This run uses the IHP SG13G2 PDK with a modified .lib file. The gates' delay, capacitance and power values were changed, so the results differ from those of the original IHP SG13G2. The other PDK files (.lef, .gds, wire RC) are unchanged.

**config.mk**
```make
export PLATFORM = ihp-sg13g2
export DESIGN_NAME = riscv_ctrl_fsm
export DESIGN_NICKNAME = d
export VERILOG_FILES = /design/src/rtl/riscv_ctrl_fsm.sv
export SDC_FILE = /design/constraint.sdc
export NUM_CORES = 1
export LEC_CHECK = 0
export BUFFER_PORTS_ARGS = -buffer_cell sg13g2_buf_2
export CAP_MARGIN = 0
export CORE_MARGIN = 24
export CORE_UTILIZATION = 60
export CTS_BUF_LIST = sg13g2_buf_8
export DETAILED_ROUTE_END_ITERATION = 6
export GPL_TIMING_DRIVEN = 0
export LIB_FILES = /design/modified/sg13g2_stdcell_typ_1p20V_25C.lib
export PLACE_DENSITY = 0.84
export RECOVER_POWER = 50
export SLEW_MARGIN = 20
export SYNTH_ARGS = -nofsm -noshare
export SYNTH_HDL_FRONTEND = slang
export SYNTH_SLANG_ARGS = --single-unit
```
**constraint.sdc**
```tcl
create_clock -name clk -period 0.91 [get_ports clk]
set_input_delay 0.182 -clock clk [delete_from_list [all_inputs] [get_ports clk]]
set_output_delay 0.182 -clock clk [all_outputs]
set_load 0.05 [all_outputs]
```
**src/rtl/riscv_ctrl_fsm.sv**
```systemverilog
// Multi-cycle fetch/decode/execute/mem/writeback sequencer for the single-issue core.
// Outputs decode combinationally from the state register; unknown opcodes and stuck memory waits trap.
module riscv_ctrl_fsm #(
  parameter int CNT_W     = 32,
  parameter int TIMEOUT_W = 8
) (
  input  logic             clk,
  input  logic             rst,
  input  logic             run,
  output logic             imem_req,
  input  logic             imem_ready,
  input  logic             imem_rvalid,
  output logic             ir_we,
  input  logic             dec_valid,
  input  logic             dec_is_load,
  input  logic             dec_is_store,
  input  logic             dec_rf_wen,
  output logic             dmem_req,
  output logic             dmem_we,
  input  logic             dmem_ready,
  input  logic             dmem_rvalid,
  output logic             rf_we,
  output logic             pc_we,
  output logic             trap,
  output logic [2:0]       state_o,
  output logic [CNT_W-1:0] retired
);

  typedef enum logic [2:0] {
    F_REQ  = 3'd0,
    F_WAIT = 3'd1,
    DECODE = 3'd2,
    EXEC   = 3'd3,
    M_REQ  = 3'd4,
    M_WAIT = 3'd5,
    WB     = 3'd6,
    TRAP   = 3'd7
  } state_t;

  // The current cycle is the (wait_cnt+1)-th counted cycle, so the wait that
  // reaches 2^TIMEOUT_W-1 counted cycles without an exit is the last one allowed.
  localparam logic [TIMEOUT_W-1:0] TO_LAST = TIMEOUT_W'(2**TIMEOUT_W - 2);

  state_t               state, state_nx;
  logic [TIMEOUT_W-1:0] wait_cnt, wait_cnt_nx;
  logic [CNT_W-1:0]     ret_cnt;
  logic                 counting;
  logic                 timeout;

  always_ff @(posedge clk) begin
    if (rst) begin
      state    <= F_REQ;
      wait_cnt <= '0;
      ret_cnt  <= '0;
    end else begin
      state    <= state_nx;
      wait_cnt <= wait_cnt_nx;
      if (state == WB) ret_cnt <= ret_cnt + 1'b1;
    end
  end

  always_comb begin
    state_nx    = state;
    wait_cnt_nx = wait_cnt;
    counting    = (state == F_REQ && run) || (state == F_WAIT) ||
                  (state == M_REQ) || (state == M_WAIT);
    timeout     = counting && (wait_cnt == TO_LAST);

    case (state)
      F_REQ: begin
        if (run && imem_ready) state_nx = F_WAIT;
        else if (timeout)      state_nx = TRAP;
      end
      F_WAIT: begin
        if (imem_rvalid)  state_nx = DECODE;
        else if (timeout) state_nx = TRAP;
      end
      DECODE: state_nx = dec_valid ? EXEC : TRAP;
      EXEC:   state_nx = (dec_is_load || dec_is_store) ? M_REQ : WB;
      M_REQ: begin
        if (dmem_ready)   state_nx = dec_is_store ? WB : M_WAIT;
        else if (timeout) state_nx = TRAP;
      end
      M_WAIT: begin
        if (dmem_rvalid)  state_nx = WB;
        else if (timeout) state_nx = TRAP;
      end
      WB:      state_nx = F_REQ;
      default: state_nx = TRAP;
    endcase

    if (state_nx != state) wait_cnt_nx = '0;
    else if (counting)     wait_cnt_nx = wait_cnt + 1'b1;
  end

  always_comb begin
    imem_req = 1'b0;
    ir_we    = 1'b0;
    dmem_req = 1'b0;
    dmem_we  = 1'b0;
    rf_we    = 1'b0;
    pc_we    = 1'b0;
    trap     = 1'b0;
    state_o  = 3'd0;
    retired  = '0;
    if (!rst) begin
      state_o = state;
      retired = ret_cnt;
      case (state)
        F_REQ:  imem_req = run;
        F_WAIT: ir_we    = imem_rvalid;
        M_REQ: begin
          dmem_req = 1'b1;
          dmem_we  = dec_is_store;
        end
        WB: begin
          rf_we = dec_rf_wen;
          pc_we = 1'b1;
        end
        TRAP:    trap = 1'b1;
        default: ;
      endcase
    end
  end

endmodule

```
**ihp-sg13g2_excerpts/config.mk**
```make
# Some lines of ihp-sg13g2/config.mk
# A value set with ?= is a default, which the design's own settings replace.
export DONT_USE_CELLS += \
sg13g2_lgcp_1 \
sg13g2_sighold \
sg13g2_slgcp_1 \
sg13g2_dfrbp_2
export IO_PLACER_V ?= Metal2
export IO_PLACER_H ?= Metal3
export CORE_MARGIN ?= 17.5
export PLACE_DENSITY ?= 0.65
export MIN_ROUTING_LAYER    ?= Metal2
export MAX_ROUTING_LAYER    ?= Metal5
```
**ihp-sg13g2_excerpts/tech.lef**
```lef
# Some lines of ihp-sg13g2/lef/sg13g2_tech.lef
LAYER Metal1
  TYPE ROUTING ;
  DIRECTION HORIZONTAL ;
  PITCH 0.42 ;
  WIDTH 0.16 ;
END Metal1
LAYER Metal2
  TYPE ROUTING ;
  DIRECTION VERTICAL ;
  PITCH 0.48 ;
  WIDTH 0.20 ;
END Metal2
LAYER Metal3
  TYPE ROUTING ;
  DIRECTION HORIZONTAL ;
  PITCH 0.42 ;
  WIDTH 0.20 ;
END Metal3
LAYER Metal4
  TYPE ROUTING ;
  DIRECTION VERTICAL ;
  PITCH 0.48 ;
  WIDTH 0.20 ;
END Metal4
LAYER Metal5
  TYPE ROUTING ;
  DIRECTION HORIZONTAL ;
  PITCH 0.42 ;
  WIDTH 0.20 ;
END Metal5
# Some lines of ihp-sg13g2/lef/sg13g2_stdcell.lef
SITE CoreSite
  CLASS CORE ;
  SIZE 0.48 BY 3.78 ;
END CoreSite
```
**ihp-sg13g2_excerpts/setRC.tcl**
```tcl
# Some lines of ihp-sg13g2/setRC.tcl
# Resistance in kohm and capacitance in pF, per um of wire. Final timing uses extracted values instead.
set_layer_rc -layer Metal2 -resistance 2.53519E-03 -capacitance 1.69121E-04
set_layer_rc -layer Metal3 -resistance 1.54329E-03 -capacitance 1.82832E-04
set_layer_rc -layer Metal4 -resistance 6.31424E-04 -capacitance 1.66454E-04
set_layer_rc -layer Metal5 -resistance 6.84051E-04 -capacitance 8.57431E-05
set_wire_rc -signal -resistance 2.07259E-03 -capacitance 1.73072E-04
set_wire_rc -clock -resistance 2.48603E-03 -capacitance 1.44812E-04
```
**ihp-sg13g2_excerpts/modified/cells.lib**
```liberty
/* Modified .lib (not the original IHP SG13G2 values) */
/* Excerpt of the modified library that the flow read. It holds, for a selection of cell families,
   the type with the most instances after synthesis of run 1. Some cells of the worst setup path
   after layout of run 1 are included. Delay tables are given for some arcs of that path, cut to the
   rows and columns near its slews and loads. Further tables are examples, with their first few
   index points only. Everything else is left out. */
/* /design/modified/sg13g2_stdcell_typ_1p20V_25C.lib (modified) */
library (sg13g2_stdcell_typ_1p20V_25C) {
  delay_model : table_lookup;
  capacitive_load_unit (1,pf);
  leakage_power_unit : "1pW";
  time_unit : "1ns";
  voltage_unit : "1V";
  nom_voltage : 1.2;
  power_lut_template (POWER_7x7ds1) {
    variable_1 : input_transition_time;
    variable_2 : total_output_net_capacitance;
  }
  lu_table_template (TIMING_DELAY_7x7ds1) {
    variable_1 : input_net_transition;
    variable_2 : total_output_net_capacitance;
  }
  power_lut_template (passive_POWER_7x1ds1) {
    variable_1 : input_transition_time;
  }
  cell (sg13g2_a21oi_1) {
    area : 9.072;
    cell_leakage_power : 81.2787;
    pin (Y) {
      direction : "output";
      function : "!((A1*A2)+B1)";
      max_capacitance : 0.3;
      timing () {
        related_pin : "A1";
        timing_sense : negative_unate;
        timing_type : combinational;
        cell_rise (TIMING_DELAY_7x7ds1) {
          index_1 ("0.0186, 0.0966, 0.174");
          index_2 ("0.001, 0.0234, 0.039");
          values ( \
            "0.0379973, 0.144749, 0.217676", \
            "0.0588447, 0.171041, 0.244311", \
            "0.0702566, 0.193146, 0.267349" \
          );
        }
      }
    }
    pin (A1) {
      direction : "input";
      capacitance : 0.00295364;
    }
    pin (A2) {
      direction : "input";
      capacitance : 0.0029885;
    }
    pin (B1) {
      direction : "input";
      capacitance : 0.00282072;
    }
  }
  cell (sg13g2_and3_1) {
    area : 12.7008;
    cell_leakage_power : 117.33;
    pin (X) {
      direction : "output";
      function : "(A*B*C)";
      max_capacitance : 0.3;
      timing () {
        related_pin : "A";
        timing_sense : positive_unate;
        timing_type : combinational;
        cell_rise (TIMING_DELAY_7x7ds1) {
          index_1 ("0.0186, 0.0966");
          index_2 ("0.001, 0.0234");
          values ( \
            "0.0449502, 0.082754", \
            "0.06085, 0.098909" \
          );
        }
      }
    }
    pin (A) {
      direction : "input";
      capacitance : 0.00230751;
    }
    pin (B) {
      direction : "input";
      capacitance : 0.00228811;
    }
    pin (C) {
      direction : "input";
      capacitance : 0.00229546;
    }
  }
  cell (sg13g2_buf_1) {
    area : 7.2576;
    cell_leakage_power : 70.6029;
    pin (X) {
      direction : "output";
      function : "A";
      max_capacitance : 0.3;
    }
    pin (A) {
      direction : "input";
      capacitance : 0.00251236;
    }
  }
  cell (sg13g2_buf_2) {
    area : 9.072;
    pin (X) {
      direction : "output";
      function : "A";
      max_capacitance : 0.6;
      timing () {
        related_pin : "A";
        timing_sense : positive_unate;
        timing_type : combinational;
        cell_fall (TIMING_DELAY_7x7ds1) {
          index_1 ("0.0186, 0.0966, 0.174");
          index_2 ("0.001, 0.0468");
          values ( \
            "0.0366286, 0.0735408", \
            "0.0583972, 0.0960894", \
            "0.0727092, 0.111544" \
          );
        }
      }
    }
    pin (A) {
      direction : "input";
      capacitance : 0.00290738;
    }
  }
  cell (sg13g2_buf_4) {
    area : 14.5152;
    pin (X) {
      direction : "output";
      function : "A";
      max_capacitance : 1.2;
      timing () {
        related_pin : "A";
        timing_sense : positive_unate;
        timing_type : combinational;
        cell_rise (TIMING_DELAY_7x7ds1) {
          index_1 ("0.0186, 0.0966, 0.174");
          index_2 ("0.001, 0.0936");
          values ( \
            "0.0425176, 0.0878832", \
            "0.0675372, 0.113612", \
            "0.0852414, 0.1328" \
          );
        }
        cell_fall (TIMING_DELAY_7x7ds1) {
          index_1 ("0.0186, 0.0966, 0.174");
          index_2 ("0.001, 0.0936");
          values ( \
            "0.0374668, 0.0759876", \
            "0.0599071, 0.099033", \
            "0.074715, 0.115093" \
          );
        }
      }
    }
    pin (A) {
      direction : "input";
      capacitance : 0.00410939;
    }
  }
  cell (sg13g2_buf_8) {
    area : 23.5872;
    pin (X) {
      direction : "output";
      function : "A";
      max_capacitance : 2.4;
      timing () {
        related_pin : "A";
        timing_sense : positive_unate;
        timing_type : combinational;
        cell_fall (TIMING_DELAY_7x7ds1) {
          index_1 ("0.0186, 0.0966");
          index_2 ("0.001, 0.1872, 0.312");
          values ( \
            "0.0378245, 0.0771504, 0.0985812", \
            "0.0601188, 0.100171, 0.121637" \
          );
        }
      }
    }
    pin (A) {
      direction : "input";
      capacitance : 0.00950802;
    }
  }
  cell (sg13g2_dfrbpq_1) {
    area : 48.9888;
    cell_leakage_power : 464.57;
    pin (Q) {
      direction : "output";
      function : "IQ";
      max_capacitance : 0.3;
      timing () {
        related_pin : "CLK";
        timing_sense : non_unate;
        timing_type : rising_edge;
        cell_rise (TIMING_DELAY_7x7ds1) {
          index_1 ("0.0186, 0.0966");
          index_2 ("0.001, 0.0234");
          values ( \
            "0.0765929, 0.108562", \
            "0.0950027, 0.127254" \
          );
        }
      }
    }
    pin (CLK) {
      direction : "input";
      capacitance : 0.00301895;
      internal_power () {
        rise_power (passive_POWER_7x1ds1) {
          index_1 ("0.0186, 0.0966");
          values ( \
            "0.00961072, 0.00927463" \
          );
        }
      }
    }
    pin (D) {
      direction : "input";
      capacitance : 0.00154739;
    }
    pin (RESET_B) {
      direction : "input";
      capacitance : 0.00554446;
    }
    ff (IQ,IQN) {
      clear : "RESET_B'";
      clocked_on : "CLK";
      next_state : "D";
    }
  }
  cell (sg13g2_inv_1) {
    area : 5.4432;
    cell_leakage_power : 39.692;
    pin (Y) {
      direction : "output";
      function : "!(A)";
      max_capacitance : 0.3;
      timing () {
        related_pin : "A";
        timing_sense : negative_unate;
        timing_type : combinational;
        cell_rise (TIMING_DELAY_7x7ds1) {
          index_1 ("0.0186, 0.0966, 0.174");
          index_2 ("0.001, 0.0234, 0.039");
          values ( \
            "0.0108993, 0.0449954, 0.0679126", \
            "0.0211117, 0.0675109, 0.0913413", \
            "0.0262134, 0.0853459, 0.111956" \
          );
        }
      }
    }
    pin (A) {
      direction : "input";
      capacitance : 0.00346961;
    }
  }
  cell (sg13g2_mux2_1) {
    area : 18.144;
    cell_leakage_power : 187.218;
    pin (X) {
      direction : "output";
      function : "(!S*A0)+(S*A1)";
      max_capacitance : 0.3;
      timing () {
        related_pin : "A0";
        timing_sense : positive_unate;
        timing_type : combinational;
        cell_rise (TIMING_DELAY_7x7ds1) {
          index_1 ("0.0186, 0.0966");
          index_2 ("0.001, 0.0234, 0.039");
          values ( \
            "0.0482127, 0.0913093, 0.118398", \
            "0.0698852, 0.113185, 0.140333" \
          );
        }
      }
    }
    pin (A0) {
      direction : "input";
      capacitance : 0.00283616;
    }
    pin (A1) {
      direction : "input";
      capacitance : 0.0029423;
    }
    pin (S) {
      direction : "input";
      capacitance : 0.00515132;
    }
  }
  cell (sg13g2_nand4_1) {
    area : 10.8864;
    cell_leakage_power : 77.836;
    pin (Y) {
      direction : "output";
      function : "!(A*B*C*D)";
      max_capacitance : 0.3;
      timing () {
        related_pin : "A";
        timing_sense : negative_unate;
        timing_type : combinational;
        cell_rise (TIMING_DELAY_7x7ds1) {
          index_1 ("0.0186, 0.0966, 0.174");
          index_2 ("0.001, 0.0234");
          values ( \
            "0.0152625, 0.0508213", \
            "0.0294142, 0.0750389", \
            "0.0364401, 0.094351" \
          );
        }
      }
    }
    pin (A) {
      direction : "input";
      capacitance : 0.00255522;
    }
    pin (B) {
      direction : "input";
      capacitance : 0.0026792;
    }
    pin (C) {
      direction : "input";
      capacitance : 0.00269587;
    }
    pin (D) {
      direction : "input";
      capacitance : 0.00266941;
    }
  }
  cell (sg13g2_nor2_1) {
    area : 7.2576;
    cell_leakage_power : 64.6803;
    pin (Y) {
      direction : "output";
      function : "!(A+B)";
      max_capacitance : 0.3;
      internal_power () {
        related_pin : "B";
        rise_power (POWER_7x7ds1) {
          index_1 ("0.0186, 0.0966, 0.174");
          index_2 ("0.001, 0.0234");
          values ( \
            "0.00152439, 0.00180951", \
            "0.00146746, 0.00163666", \
            "0.00157262, 0.00162156" \
          );
        }
      }
    }
    pin (A) {
      direction : "input";
      capacitance : 0.00288865;
    }
    pin (B) {
      direction : "input";
      capacitance : 0.00277311;
    }
  }
  cell (sg13g2_nor2b_1) {
    area : 9.072;
    pin (Y) {
      direction : "output";
      function : "!(A+!B_N)";
      max_capacitance : 0.3;
      timing () {
        related_pin : "A";
        timing_sense : negative_unate;
        timing_type : combinational;
        cell_rise (TIMING_DELAY_7x7ds1) {
          index_1 ("0.0186, 0.0966");
          index_2 ("0.001, 0.0234");
          values ( \
            "0.0303769, 0.144556", \
            "0.0500985, 0.17489" \
          );
        }
      }
    }
    pin (A) {
      direction : "input";
      capacitance : 0.00277731;
    }
    pin (B_N) {
      direction : "input";
      capacitance : 0.00215263;
    }
  }
  cell (sg13g2_o21ai_1) {
    area : 9.072;
    cell_leakage_power : 63.32;
    pin (Y) {
      direction : "output";
      function : "!((A1+A2)*B1)";
      max_capacitance : 0.3;
      timing () {
        related_pin : "A1";
        timing_sense : negative_unate;
        timing_type : combinational;
        cell_rise (TIMING_DELAY_7x7ds1) {
          index_1 ("0.0186, 0.0966");
          index_2 ("0.001, 0.0234");
          values ( \
            "0.0347576, 0.116286", \
            "0.0495811, 0.133137" \
          );
        }
      }
    }
    pin (A1) {
      direction : "input";
      capacitance : 0.00401214;
    }
    pin (A2) {
      direction : "input";
      capacitance : 0.00397531;
    }
    pin (B1) {
      direction : "input";
      capacitance : 0.00381946;
    }
  }
  cell (sg13g2_or3_1) {
    area : 12.7008;
    cell_leakage_power : 93.8807;
    pin (X) {
      direction : "output";
      function : "(A+B+C)";
      max_capacitance : 0.3;
      timing () {
        related_pin : "A";
        timing_sense : positive_unate;
        timing_type : combinational;
        cell_rise (TIMING_DELAY_7x7ds1) {
          index_1 ("0.0186, 0.0966, 0.174");
          index_2 ("0.001, 0.0234, 0.039");
          values ( \
            "0.0477717, 0.0978258, 0.130171", \
            "0.0780271, 0.128373, 0.160689", \
            "0.0985969, 0.149751, 0.182039" \
          );
        }
      }
    }
    pin (A) {
      direction : "input";
      capacitance : 0.00249046;
    }
    pin (B) {
      direction : "input";
      capacitance : 0.00242652;
    }
    pin (C) {
      direction : "input";
      capacitance : 0.00230696;
    }
  }
  cell (sg13g2_tiehi) {
    area : 7.2576;
    cell_leakage_power : 46.4529;
    pin (L_HI) {
      direction : "output";
      function : "1";
    }
  }
  cell (sg13g2_xor2_1) {
    area : 14.5152;
    cell_leakage_power : 107.194;
    pin (X) {
      direction : "output";
      function : "(A^B)";
      max_capacitance : 0.3;
      timing () {
        related_pin : "A";
        timing_sense : non_unate;
        timing_type : combinational;
        cell_rise (TIMING_DELAY_7x7ds1) {
          index_1 ("0.0186, 0.0966");
          index_2 ("0.001, 0.0234, 0.039");
          values ( \
            "0.0340612, 0.110587, 0.162999", \
            "0.050657, 0.129785, 0.182368" \
          );
        }
      }
      internal_power () {
        related_pin : "B";
        rise_power (POWER_7x7ds1) {
          index_1 ("0.0186, 0.0966");
          index_2 ("0.001, 0.0234, 0.039");
          values ( \
            "0.00519508, 0.00488897, 0.00473072", \
            "0.00468561, 0.00464502, 0.00454278" \
          );
        }
      }
    }
    pin (A) {
      direction : "input";
      capacitance : 0.00505584;
    }
    pin (B) {
      direction : "input";
      capacitance : 0.00451934;
    }
  }
}
```
(results with the modified .lib)
After elaboration in Yosys (flattened, before gate mapping)

Index checks and enable logic that the tools add are counted.

Muxes and demuxes: 25
Reduce and logical (&&, ||, !) cells: 9
Add/sub/neg operators: 2
Equal/unequal tests: 9

Operators with widths:

| operator                                      | number |
|---|---|
| adder 32 x 1 -> 32 bit, second input constant | 1 |
| two-way mux 32 bit                            | 1 |
| two-way mux 3 bit                             | 7 |
| case mux 3 bit (7 select lines)               | 1 |
| two-way mux 1 bit                             | 14 |
| == test 3 bit, second input constant          | 4 |
| adder 8 x 1 -> 8 bit, second input constant   | 1 |
| == test 8 bit, second input constant          | 1 |
| == test 3 x 2 -> 1 bit, second input constant | 2 |
| logical OR 1 bit                              | 4 |
| two-way mux 2 bit                             | 2 |
| == test 3 x 1 -> 1 bit, second input constant | 1 |
| logical AND 1 bit                             | 3 |
| zero test 3 bit                               | 1 |
| != test 3 bit                                 | 1 |
| OR reduction 2 bit                            | 1 |

Register bits: 43
Bits of input ports: 11

Depth between registers and ports, before layout

Gate-level depths: netlist of run 1.

Depth in word-level cells: 11
Depth in mapped cells: 7
Gate-level depth less buffers: 5

Worst setup path before layout of run 1

Ideal clock, no wire load.

Path kind: input -> output
Start: input rst
End: output rf_we
Data required time: 0.728 ns
Cell stages on the path: 4
Arrival: 0.958 ns
Path slack: -0.230 ns
Cells stage by stage: buf_1 > buf_1 > nor3_1 > and2_1

Longest elaborated chain between the ends: 1

RTL lines:

| item              | line | RTL |
|---|---|---|
| start, declared   | 8    | `input logic rst,` |
| two-way mux 1 bit | 106  | `if (!rst) begin` |
| end, declared     | 22   | `output logic rf_we,` |

Every way passes these cells.

Worst setup path after layout of run 1

Start: input rst
End: output retired[24]

Longest elaborated chain between the ends: 1

RTL lines:

| item               | line | RTL |
|---|---|---|
| two-way mux 32 bit | 106  |  |
| end, declared      | 26   | `output logic [CNT_W-1:0] retired` |

Every way passes these cells.

Use of the excerpt's cells after synthesis of run 1

Instances and area:

| library cell                  | number | area (um^2) |
|---|---|---|
| dfrbpq_1                      | 43     | 2106.5 |
| nor2_1                        | 41     | 297.6 |
| nor2b_1                       | 34     | 308.4 |
| xor2_1                        | 21     | 304.8 |
| nand4_1                       | 17     | 185.1 |
| buf_1                         | 16     | 116.1 |
| a21oi_1                       | 10     | 90.7 |
| and3_1                        | 9      | 114.3 |
| o21ai_1                       | 9      | 81.6 |
| inv_1                         | 5      | 27.2 |
| or3_1                         | 4      | 50.8 |
| mux2_1                        | 3      | 54.4 |
| buf_2                         | 2      | 18.1 |
| buf_8                         | 1      | 23.6 |
| buf_4                         | 1      | 14.5 |
| tiehi                         | 1      | 7.3 |
| types not in the excerpt (15) | 87     | 925.3 |
| all cells                     | 304    | 4726.4 |

Worst setup path after layout of run 1, arc by arc

Extracted parasitics: loads include the wires, and delays are computed at the effective capacitance, not at the whole load.

Path kind: input -> output
Arrival at the input port: 0.1820 ns

Arcs:

| library cell | timing arc | edges        | input wire delay (ns) | slew at the input (ns) | fanout | output load (pF) | cell delay (ns) |
|---|---|---|---|---|---|---|---|
| buf_2        | A -> X     | fall -> fall | 0.0001                | 0.0002                 | 2      | 0.0094           | 0.0383 |
| buf_2        | A -> X     | fall -> fall | 0.0001                | 0.0159                 | 3      | 0.0248           | 0.0548 |
| buf_8        | A -> X     | fall -> fall | 0.0003                | 0.0298                 | 8      | 0.0480           | 0.0506 |
| buf_2        | A -> X     | fall -> fall | 0.0001                | 0.0196                 | 3      | 0.0186           | 0.0509 |
| buf_4        | A -> X     | fall -> fall | 0.0003                | 0.0242                 | 8      | 0.0542           | 0.0606 |
| buf_2        | A -> X     | fall -> fall | 0.0010                | 0.0331                 | 3      | 0.0203           | 0.0561 |
| buf_4        | A -> X     | fall -> fall | 0.0002                | 0.0259                 | 8      | 0.0445           | 0.0573 |
| nor2b_1      | A -> Y     | fall -> rise | 0.0009                | 0.0285                 | 1      | 0.0085           | 0.0714 |
| buf_4        | A -> X     | rise -> rise | 0.0001                | 0.0743                 | 1      | 0.0532           | 0.0857 |

Arrival: 0.7115 ns
Data required time: 0.7280 ns
Path slack: 0.0165 ns

(results with the modified .lib)
==> impl_metrics.py, run 1 <==
metrics = {
    "floorplanning": {
        "n_tap_cell": 0,
        "initial_core_util_pct": 64.4,
        "die_h_um": 137,
        "dieArea_um2": 18700,
        "pin_count": 53,
        "core-area_um2": 7340,
        "die_x_um": 137,
        "rows": 22,
    },
    "worst_setup_path": {
        "worstPathCellList": "buf_2 -> buf_2 -> buf_8 -> buf_2 -> buf_4 -> buf_2 -> buf_4 -> nor2b_1 -> buf_4",
        "crit_start": "rst",
        "rr_worst_depth": 8,
        "rrSetupSlack_ps": 120,
        "rr_startpoint": "state[2]",
        "path_delay_family": "buffers and inverters",
        "crit_top_cell": "buf_2",
        "critPathMaxFanout": 8,
        "crit_required_ps": 730,
        "slowest_stage": "buf_4",
        "r2r_end": "wait_cnt[7]",
        "slowest_delay_ps": 90,
        "cp_num_buf_inv": 8,
        "start_kind": "input pin",
        "crit_arrival_ps": 710,
        "worstSetupEndpoint": "retired[24]",
        "cp-end-kind": "primary output",
        "cp.depth": 9,
        "criticalPathCategory": "in -> out",
    },
    "final_layout": {
        "multiInputGateArea_um2": 2470,
        "most-common-layout-cells": "dfrbpq_1 (43), tiehi (43), nor2_1 (39), buf_2 (37), buf_4 (27)",
        "seqCellArea_um2": 2110,
        "fillers": 298,
        "nets": 437,
        "stdcell_count": 429,
        "drive_above_1_share_pct": 22.1,
        "antenna_cells": 0,
        "synthToLayoutAreaGrowth_pct": 29.3,
    },
    "power_and_ir_drop": {
        "ir_worst_vdd_mv": 8.35,
        "pwr-share-comb_pct": 12.8,
        "p_leak_nw": 88.6,
        "p_int_mw": 3.16,
        "clkPwrFrac_pct": 29.8,
        "seqPwrFrac_pct": 57.4,
        "sw_frac_of_total_pct": 21.7,
        "switchingPower_uw": 876,
        "power.density_nw_per_um2": 661,
    },
    "routing": {
        "vias": 2404,
        "wl_per_cell_um": 22.3,
        "drc": 0,
        "ant_nets": 0,
        "wl_metal2_mm": 5.20,
        "wl_metal4_um": 314,
        "wl_metal3_mm": 4.06,
        "drt_iter0_markers": 176,
        "detail_route.first_pass.iterations": 4,
        "wirelength_mm": 9.58,
        "avgViaCountPerCell": 5.60,
    },
    "clock_network": {
        "clock_latency_ps": 100,
        "path_clk_slew_ps": 20,
        "cts_hold_buffers": 0,
        "clockBufferDepth": 2,
        "cts_max_level": 3,
        "cts_tree": "done",
        "cts.sinks": 43,
        "cts_buffers": 9,
        "root_buffer": "buf_8",
    },
    "global_routing": {
        "grt_usage_pct": 7.27,
        "grt_pass1_vias": 2431,
        "grt_overflow": 0,
        "antenna_found_initial": 0,
        "grt_pass1_wl_mm": 15.1,
        "grt_max_degree": 9,
    },
    "synth": {
        "synth_seq_area_share_pct": 44.6,
        "netlist_top_cells_area": "dfrbpq_1 (45%), nor2b_1 (6.5%), xor2_1 (6.4%), nor2_1 (6.3%), nand4_1 (3.9%)",
        "synth_flop_cell": "dfrbpq_1",
        "synth_area_per_cell_um2": 15.5,
        "synth_cell_type_count": 31,
        "yosys_warnings": 1,
        "yosysTopAreaCell": "dfrbpq_1",
        "netlist_area_um2": 4730,
        "syn_inst": 304,
        "synth_top_area_share_pct": 44.6,
        "ys_seq_elements": 43,
    },
    "run_status": {
        "status": "finished clean",
    },
    "run": {
        "cap_violations": 0,
    },
    "placed_design": {
        "placed_cells": 414,
        "port_buffers": 52,
        "routabilityCongestion": 0.543,
        "dpl.hpwl_mm": 7.43,
    },
    "sta": {
        "drv_fanout": 0,
        "worst_slew_pin_slew_ps": 191,
        "post-route-period-util_pct": 98.2,
        "holdWs_ps": 167,
        "clock_skew_ps": 1.75,
        "setup_viol": 0,
        "max_freq_mhz": 1120,
        "final.min_clock_period_ps": 894,
        "maxSlewHeadroom_pct": 92.4,
        "hold_viol": 0,
        "slew_violations": 0,
    },
    "hold_path": {
        "min_path_type": "reg -> reg",
    },
}
-- state kept, by name, indices dropped and copies added, names as in the netlist --
| signal | flops |
|---|---|
| state | 3 |
| wait_cnt | 8 |
| ret_cnt | 32 |
-- worst min-delay path: cells and delay by family (launching register included) --
kind	cells	cell delay (ps)
DFF	1	90
xor gates and xnor gates	1	40
and+or+nand+nor	1	20
-- cells in the mapped netlist, drive strengths merged (9+ instances only) --
| master | count |
|---|---|
| nand2 | 17 |
| xnor2 | 9 |
| nand4 | 17 |
| buf | 20 |
| and3 | 9 |
| nor3 | 11 |
| dfrbpq | 43 |
| nor4 | 10 |
| nor2 | 42 |
| a21oi | 10 |
| nand3 | 12 |
| nor2b | 34 |
| o21ai | 9 |
| xor2 | 21 |
-- cells by family after synthesis --
family                 synth area share, %
XOR/XNOR                              9.21
flip-flops                            44.6
AO/OA/AOI/OAI                         5.99
AND/OR/NAND/NOR                       34.7
buffers and inverters                 4.22
other                                0.154
multiplexers                          1.15
-- layout make-up --
class                      count  area share, %
inverter                       5          0.445
sequential                    43           34.5
multi-input combinational    235           40.4
buffer                        20           2.94
tie                           43           5.11
timing repair buffer          69           12.7
clock inverter                 5          0.445
clock buffer                   9           3.47
-- power by group through the flow --
stage	Clock, mW	Combinational, mW	Sequential, mW
after CTS	1.23	0.498	2.32
after detailed placement	0	0.482	2.33
final	1.20	0.517	2.32
after global routing	1.30	0.569	2.32
after global placement	0	0.451	2.33
after floorplan	0	0.352	2.32
-- how the worst min path moves through the flow --
stage / start / end / slack, ps / cells after the start
floorplan: ret_cnt[19] / ret_cnt[19] / 150 / 2
global placement: ret_cnt[19] / ret_cnt[19] / 160 / 2
detailed placement: ret_cnt[19] / ret_cnt[19] / 160 / 2
CTS: ret_cnt[19] / ret_cnt[19] / 170 / 2
global route: ret_cnt[31] / ret_cnt[31] / 180 / 2
finish: wait_cnt[6] / wait_cnt[6] / 170 / 2
-- stage by stage --
step	area (um^2)	TNS (ps)	util [%]	setup WS (ps)	power, mW
2_1_floorplan	5050	-19.6	-	-19.6	2.67
3_3_place_gp	5520	-862	75.1	-58.9	2.78
3_5_place_dp	5630	-4420	76.7	-206	2.81
4_1_cts	6020	0	82.0	0.391	4.04
5_1_grt	6110	-48.9	83.2	-24.6	4.19
6_report	6110	0	83.2	16.5	4.04
-- per-layer routing --
metal,vias up,share of wire (%),track usage [%]
Metal1,1281,-,-
Metal5,-,0,0
Metal2,1063,54,18.6
Metal3,60,42,11.3
Metal4,0,3.3,0
-- repair_timing --
item | 4_1_cts | 5_1_grt
resized for setup | 32 | 20
setup buffers | 0 | 1
pin swaps | 0 | 1
endpoints found under the setup margin | 30 | 30
Power figures use the tool's default switching activity.
==> inputs of run 2 (changes only) <==
--- a/config.mk
+++ b/config.mk
@@ -7,6 +7,7 @@
 export LEC_CHECK = 0
 export BUFFER_PORTS_ARGS = -buffer_cell sg13g2_buf_2
 export CAP_MARGIN = 0
+export CORE_ASPECT_RATIO = 2
 export CORE_MARGIN = 24
 export CORE_UTILIZATION = 60
 export CTS_BUF_LIST = sg13g2_buf_8
==> constraint.sdc (replaced) <==
create_clock -name clk -period 0.91 [get_ports clk]
set_input_delay 0.182 -clock clk [delete_from_list [all_inputs] [get_ports clk]]
set_output_delay 0.182 -clock clk [all_outputs]
set_load 0.005 [all_outputs]
(results with the modified .lib)
==> run 2 against run 1 <==
  * Sequential cell count stayed put
  * Combinational power decreased by 8.9%
  * Count of clock-buffer cells in the layout stayed put
  * Worst hold slack worse by 1.9 ps
  * Power is 0.84% lower
  * Non-clock buffer count is 2 lower
  * Sequential power is essentially flat
  * Largest cell class unchanged
==> impl_metrics.py, run 2 (synthesis results as in run 1) <==
metrics = {
    "sta": {
        "clock_skew_ps": 1.63,
        "hold_viol": 0,
        "slew_violations": 0,
        "worst_slew_pin_slew_ps": 230,
        "drv_fanout": 0,
        "maxSlewHeadroom_pct": 90.8,
        "fin_setup_tns_ps": 0,
        "final.min_clock_period_ps": 848,
        "max_freq_mhz": 1180,
        "post-route-period-util_pct": 93.2,
        "holdWs_ps": 165,
        "setup_viol": 0,
        "rsz0062_at_grt": "no",
    },
    "placed_design": {
        "routabilityCongestion": 0.514,
        "dpl.hpwl_mm": 8.26,
        "port_buffers": 52,
    },
    "floorplanning": {
        "die_x_um": 111,
        "die_h_um": 174,
        "rows": 32,
        "n_tap_cell": 0,
        "pin_count": 53,
        "core-area_um2": 7550,
        "initial_core_util_pct": 62.6,
        "dieArea_um2": 19200,
    },
    "routing": {
        "wl_per_cell_um": 23.5,
        "ant_nets": 0,
        "avgViaCountPerCell": 5.66,
        "drc": 0,
        "wirelength_mm": 10.0,
        "drt_iter0_markers": 178,
        "vias": 2417,
        "detail_route.first_pass.iterations": 4,
    },
    "final_layout": {
        "largest_register_ff_count": 32,
        "multiInputGateArea_um2": 2430,
        "nets": 435,
        "drive_above_1_share_pct": 16.6,
        "top_register": "ret_cnt",
        "reg_top3": "ret_cnt x32, wait_cnt x8, state x3",
        "layout_commonest_cell": "buf_2",
        "most-common-layout-cells": "buf_2 (51), dfrbpq_1 (43), tiehi (43), nor2_1 (41), nor2b_1 (34)",
        "antenna_cells": 0,
        "seqCellArea_um2": 2110,
        "fillers": 364,
        "synthToLayoutAreaGrowth_pct": 24.5,
    },
    "global_routing": {
        "grt_pass1_wl_mm": 15.8,
        "grt_pass1_vias": 2335,
        "use_metal2_pct": 23.1,
        "grtUsagemetal4_pct": 0.389,
        "grt_usage_pct": 7.56,
        "antenna_found_initial": 0,
        "grt_max_degree": 9,
        "grt_overflow": 0,
        "grt_util_metal3_pct": 8.53,
        "busiest_layer": "Metal2",
    },
    "power_and_ir_drop": {
        "ir_worst_vdd_mv": 7.76,
        "p_leak_nw": 100,
        "p_total_mw": 4.01,
        "power.density_nw_per_um2": 681,
    },
    "worst_setup_path": {
        "crit_required_ps": 730,
        "crit_arrival_ps": 670,
        "critPathMaxFanout": 8,
        "criticalPathCategory": "in -> out",
        "rrSetupSlack_ps": 60,
        "cp-end-kind": "primary output",
        "start_kind": "input pin",
    },
    "clock_network": {
        "cts.sinks": 43,
        "postCtsSetupRepairBufs": 0,
        "path_clk_slew_ps": 20,
        "root_buffer": "buf_8",
        "clockBufferDepth": 2,
        "cts_buffers": 9,
        "cts_max_level": 3,
        "clock_latency_ps": 100,
        "cts_tree": "done",
    },
    "run": {
        "cap_violations": 0,
    },
    "hold_path": {
        "min_path_type": "reg -> reg",
    },
    "run_status": {
        "status": "finished clean",
    },
}
==> run 2: cell types whose count changed in the layout (fill, tap and decap cells not counted), sizes merged <==
cell / delta
buf: -2
==> run 2: worst paths after layout <==
| path | to | from | cells past startpoint |
|---|---|---|---|
| setup reg to reg | ret_cnt[8] | ret_cnt[1] | 7 |
| setup / recovery | retired[30] | rst | 8 |
| hold / removal | ret_cnt[27] | ret_cnt[27] | 2 |
| hold reg to reg | ret_cnt[27] | ret_cnt[27] | 2 |
==> run 2: timing repair <==
action	CTS	global route
gates resized for setup	9	7
pin swaps	0	1
hold buffers	0	0
setup endpoints to repair	33	31
==> run 2: stage by stage <==
step / cells / cell area [um^2] / worst slack [ps] / utilization, %
6_report: 427 / 5880 / 61.8 / 77.9
5_1_grt: 427 / 5880 / 10.0 / 77.9
4_1_cts: 428 / 5890 / 2.23 / 78.0
3_5_place_dp: 414 / 5620 / -163 / 74.4
3_3_place_gp: 398 / 5500 / 12.8 / 72.9
2_1_floorplan: 346 / 5030 / 223 / -
==> run 2: area by class of cell <==
class                   count  share of cell area [%]
plain buffers              19                    2.84
clock buffers               9                    3.61
clock inverters             5                   0.463
inverters                   5                   0.463
multi-input cells         235                    41.3
flip-flops and latches     43                    35.8
tie cells                  43                    5.31
repair buffers             68                    10.2
==> run 2: report_power, final <==
group | switching [mW] | internal (mW) | total [mW]
combinational | 0.293 | 0.178 | 0.471
clock | 0.532 | 0.688 | 1.22
sequential | 0.0280 | 2.29 | 2.31
==> run 2: critical path, stage by stage <==
cell     delay [ps]
buf_2            50
buf_4            70
buf_2            60
buf_4            70
buf_1            70
buf_2            90
nor2b_1          40
buf_2            40
==> run 2: metal layers <==
layer | share of wire (%) | vias up | wire length (um)
Metal5 | 0.23 | - | 23
Metal4 | 7.2 | 3 | 725
Metal3 | 33 | 78 | 3270
Metal2 | 60 | 1063 | 6000
Metal1 | - | 1273 | -
==> inputs of run 3 (changes only) <==
--- a/config.mk
+++ b/config.mk
@@ -16,6 +16,7 @@
 export LIB_FILES = /design/modified/sg13g2_stdcell_typ_1p20V_25C.lib
 export PLACE_DENSITY = 0.84
 export RECOVER_POWER = 50
+export REMOVE_ABC_BUFFERS = 1
 export SLEW_MARGIN = 20
 export SYNTH_ARGS = -nofsm -noshare
 export SYNTH_HDL_FRONTEND = slang
(results with the modified .lib)
==> run 3 against run 2 <==
  * Global-route usage decreased by 0.59 points
  * Via count about the same
  * Sequential cell count unchanged
  * Wire length decreased by 6.6%
  * Clock power about the same
  * Non-clock buffer count decreased by 1
  * Combinational power decreased by 2%
  * Final area decreased by 0.99%
  * Worst setup slack got worse by 12 ps
  * Clock skew increased by 0.77 ps
  * Sequential power about the same
  * First-iteration DRC count decreased by 34%
  * Largest power group unchanged
==> impl_metrics.py, run 3 (synthesis results as in run 1) <==
metrics = {
    "global_routing": {
        "grt_util_metal3_pct": 8.40,
        "grt_overflow": 0,
        "antenna_found_initial": 0,
        "grt_usage_pct": 6.98,
        "grt_pass1_vias": 2291,
        "busiest_layer": "Metal2",
        "grt_max_degree": 9,
        "grt_pass1_wl_mm": 15.0,
        "use_metal2_pct": 21.0,
        "grtUsagemetal4_pct": 0,
    },
    "final_layout": {
        "drive_above_1_share_pct": 13.6,
        "reg_top3": "ret_cnt x32, wait_cnt x8, state x3",
        "nets": 434,
        "most-common-layout-cells": "buf_1 (43), dfrbpq_1 (43), tiehi (43), nor2_1 (41), buf_2 (40)",
        "top_register": "ret_cnt",
        "synthToLayoutAreaGrowth_pct": 23.2,
        "largest_register_ff_count": 32,
        "antenna_cells": 0,
    },
    "run": {
        "cap_violations": 0,
    },
    "worst_setup_path": {
        "critPathMaxFanout": 8,
        "crit_arrival_ps": 680,
        "criticalPathCategory": "in -> out",
        "crit_required_ps": 730,
        "rr_startpoint": "state[2]",
        "start_kind": "input pin",
        "rr_worst_depth": 9,
        "rrSetupSlack_ps": 100,
        "cp-end-kind": "primary output",
        "r2r_end": "ret_cnt[28]",
    },
    "sta": {
        "post-route-period-util_pct": 94.5,
        "setup_viol": 0,
        "final.min_clock_period_ps": 860,
        "hold_viol": 0,
        "rsz0062_at_grt": "no",
        "clock_skew_ps": 2.40,
        "post-route-worst-setup-slack_ps": 49.7,
        "drv_fanout": 0,
        "worst_slew_pin_slew_ps": 202,
        "maxSlewHeadroom_pct": 91.9,
        "holdWs_ps": 166,
        "fin_setup_tns_ps": 0,
        "slew_violations": 0,
        "max_freq_mhz": 1160,
    },
    "routing": {
        "wl_per_cell_um": 22.0,
        "avgViaCountPerCell": 5.67,
        "vias": 2415,
        "drc": 0,
        "detail_route.first_pass.iterations": 4,
        "drt_iter0_markers": 117,
        "wirelength_mm": 9.36,
        "ant_nets": 0,
    },
    "placed_design": {
        "routabilityCongestion": 0.504,
        "dpl.hpwl_mm": 7.50,
        "pre_cts_ws_ps": -131,
        "port_buffers": 52,
    },
    "power_and_ir_drop": {
        "power.density_nw_per_um2": 685,
        "ir_worst_vdd_mv": 21.9,
        "p_leak_nw": 105,
        "p_total_mw": 3.99,
    },
    "clock_network": {
        "root_buffer": "buf_8",
        "clockBufferDepth": 2,
        "path_clk_slew_ps": 20,
        "cts_buffers": 9,
        "cts_max_level": 3,
        "cts_tree": "done",
        "clock_latency_ps": 100,
        "cts.sinks": 43,
    },
    "floorplanning": {
        "pin_count": 53,
        "die_h_um": 174,
        "n_tap_cell": 0,
        "initial_core_util_pct": 62.6,
        "rows": 32,
        "dieArea_um2": 19200,
        "die_x_um": 111,
        "core-area_um2": 7550,
    },
    "hold_path": {
        "min-delay-start": "ret_cnt[19]",
        "whs_endpoint": "ret_cnt[19]",
        "min_path_type": "reg -> reg",
        "holdPathStages": 2,
    },
    "run_status": {
        "status": "finished clean",
    },
}
run 3: cell count changes in the layout (fill, tap and decap cells not counted), sizes merged:
cell and delta:
buf -1
run 3: final cells by class:
class / instances / area [um^2]
multi-input combinational: 235 / 2420
sequential: 43 / 2110
fill: 343 / 1720
timing repair buffer: 86 / 719
tie: 43 / 312
clock buffer: 9 / 212
clock inverter: 5 / 27.2
inverter: 5 / 27.2
run 3: per-layer routing:
| layer | up-vias | routed length, um | part of all wire [%] |
|---|---|---|---|
| Metal1 | 1275 | - | - |
| Metal2 | 1064 | 5640 | 60 |
| Metal3 | 76 | 3350 | 36 |
| Metal4 | 0 | 364 | 3.9 |
| Metal5 | - | 0 | 0 |
run 3: repair_timing:
action | in CTS | in global routing
setup buffers | 3 | 4
endpoints found under the setup margin | 13 | 19
resized for setup | 3 | 4
pin swaps | 1 | 3
hold buffers | 0 | 0
run 3: power breakdown:
group | total (mW) | switching, mW | internal (mW)
sequential | 2.31 | 0.0213 | 2.29
clock | 1.22 | 0.532 | 0.688
combinational | 0.462 | 0.287 | 0.175
total | 3.99 | 0.840 | 3.15
run 3: through the flow:
stage | cells | util [%] | cell area (um^2)
2_1_floorplan | 326 | - | 4860
3_3_place_gp | 378 | 70.6 | 5330
3_5_place_dp | 406 | 73.3 | 5530
4_1_cts | 423 | 77.0 | 5820
5_1_grt | 426 | 77.2 | 5820
6_report | 426 | 77.2 | 5820
run 3: critical path, stage by stage:
cell    delay [ps]
buf_2           30
buf_1           70
buf_1           90
buf_1          100
nor3_2         100
and2_1          60
buf_2           40
run 3: worst max path at each step:
stage | startpoint | end | depth (start not counted)
after floorplan | state[2] | ret_cnt[28] | 5
after detailed placement | state[2] | ret_cnt[28] | 9
after CTS | state[2] | ret_cnt[28] | 10
after global placement | state[2] | ret_cnt[28] | 5
after global routing | rst | retired[20] | 7
final | rst | rf_we | 7
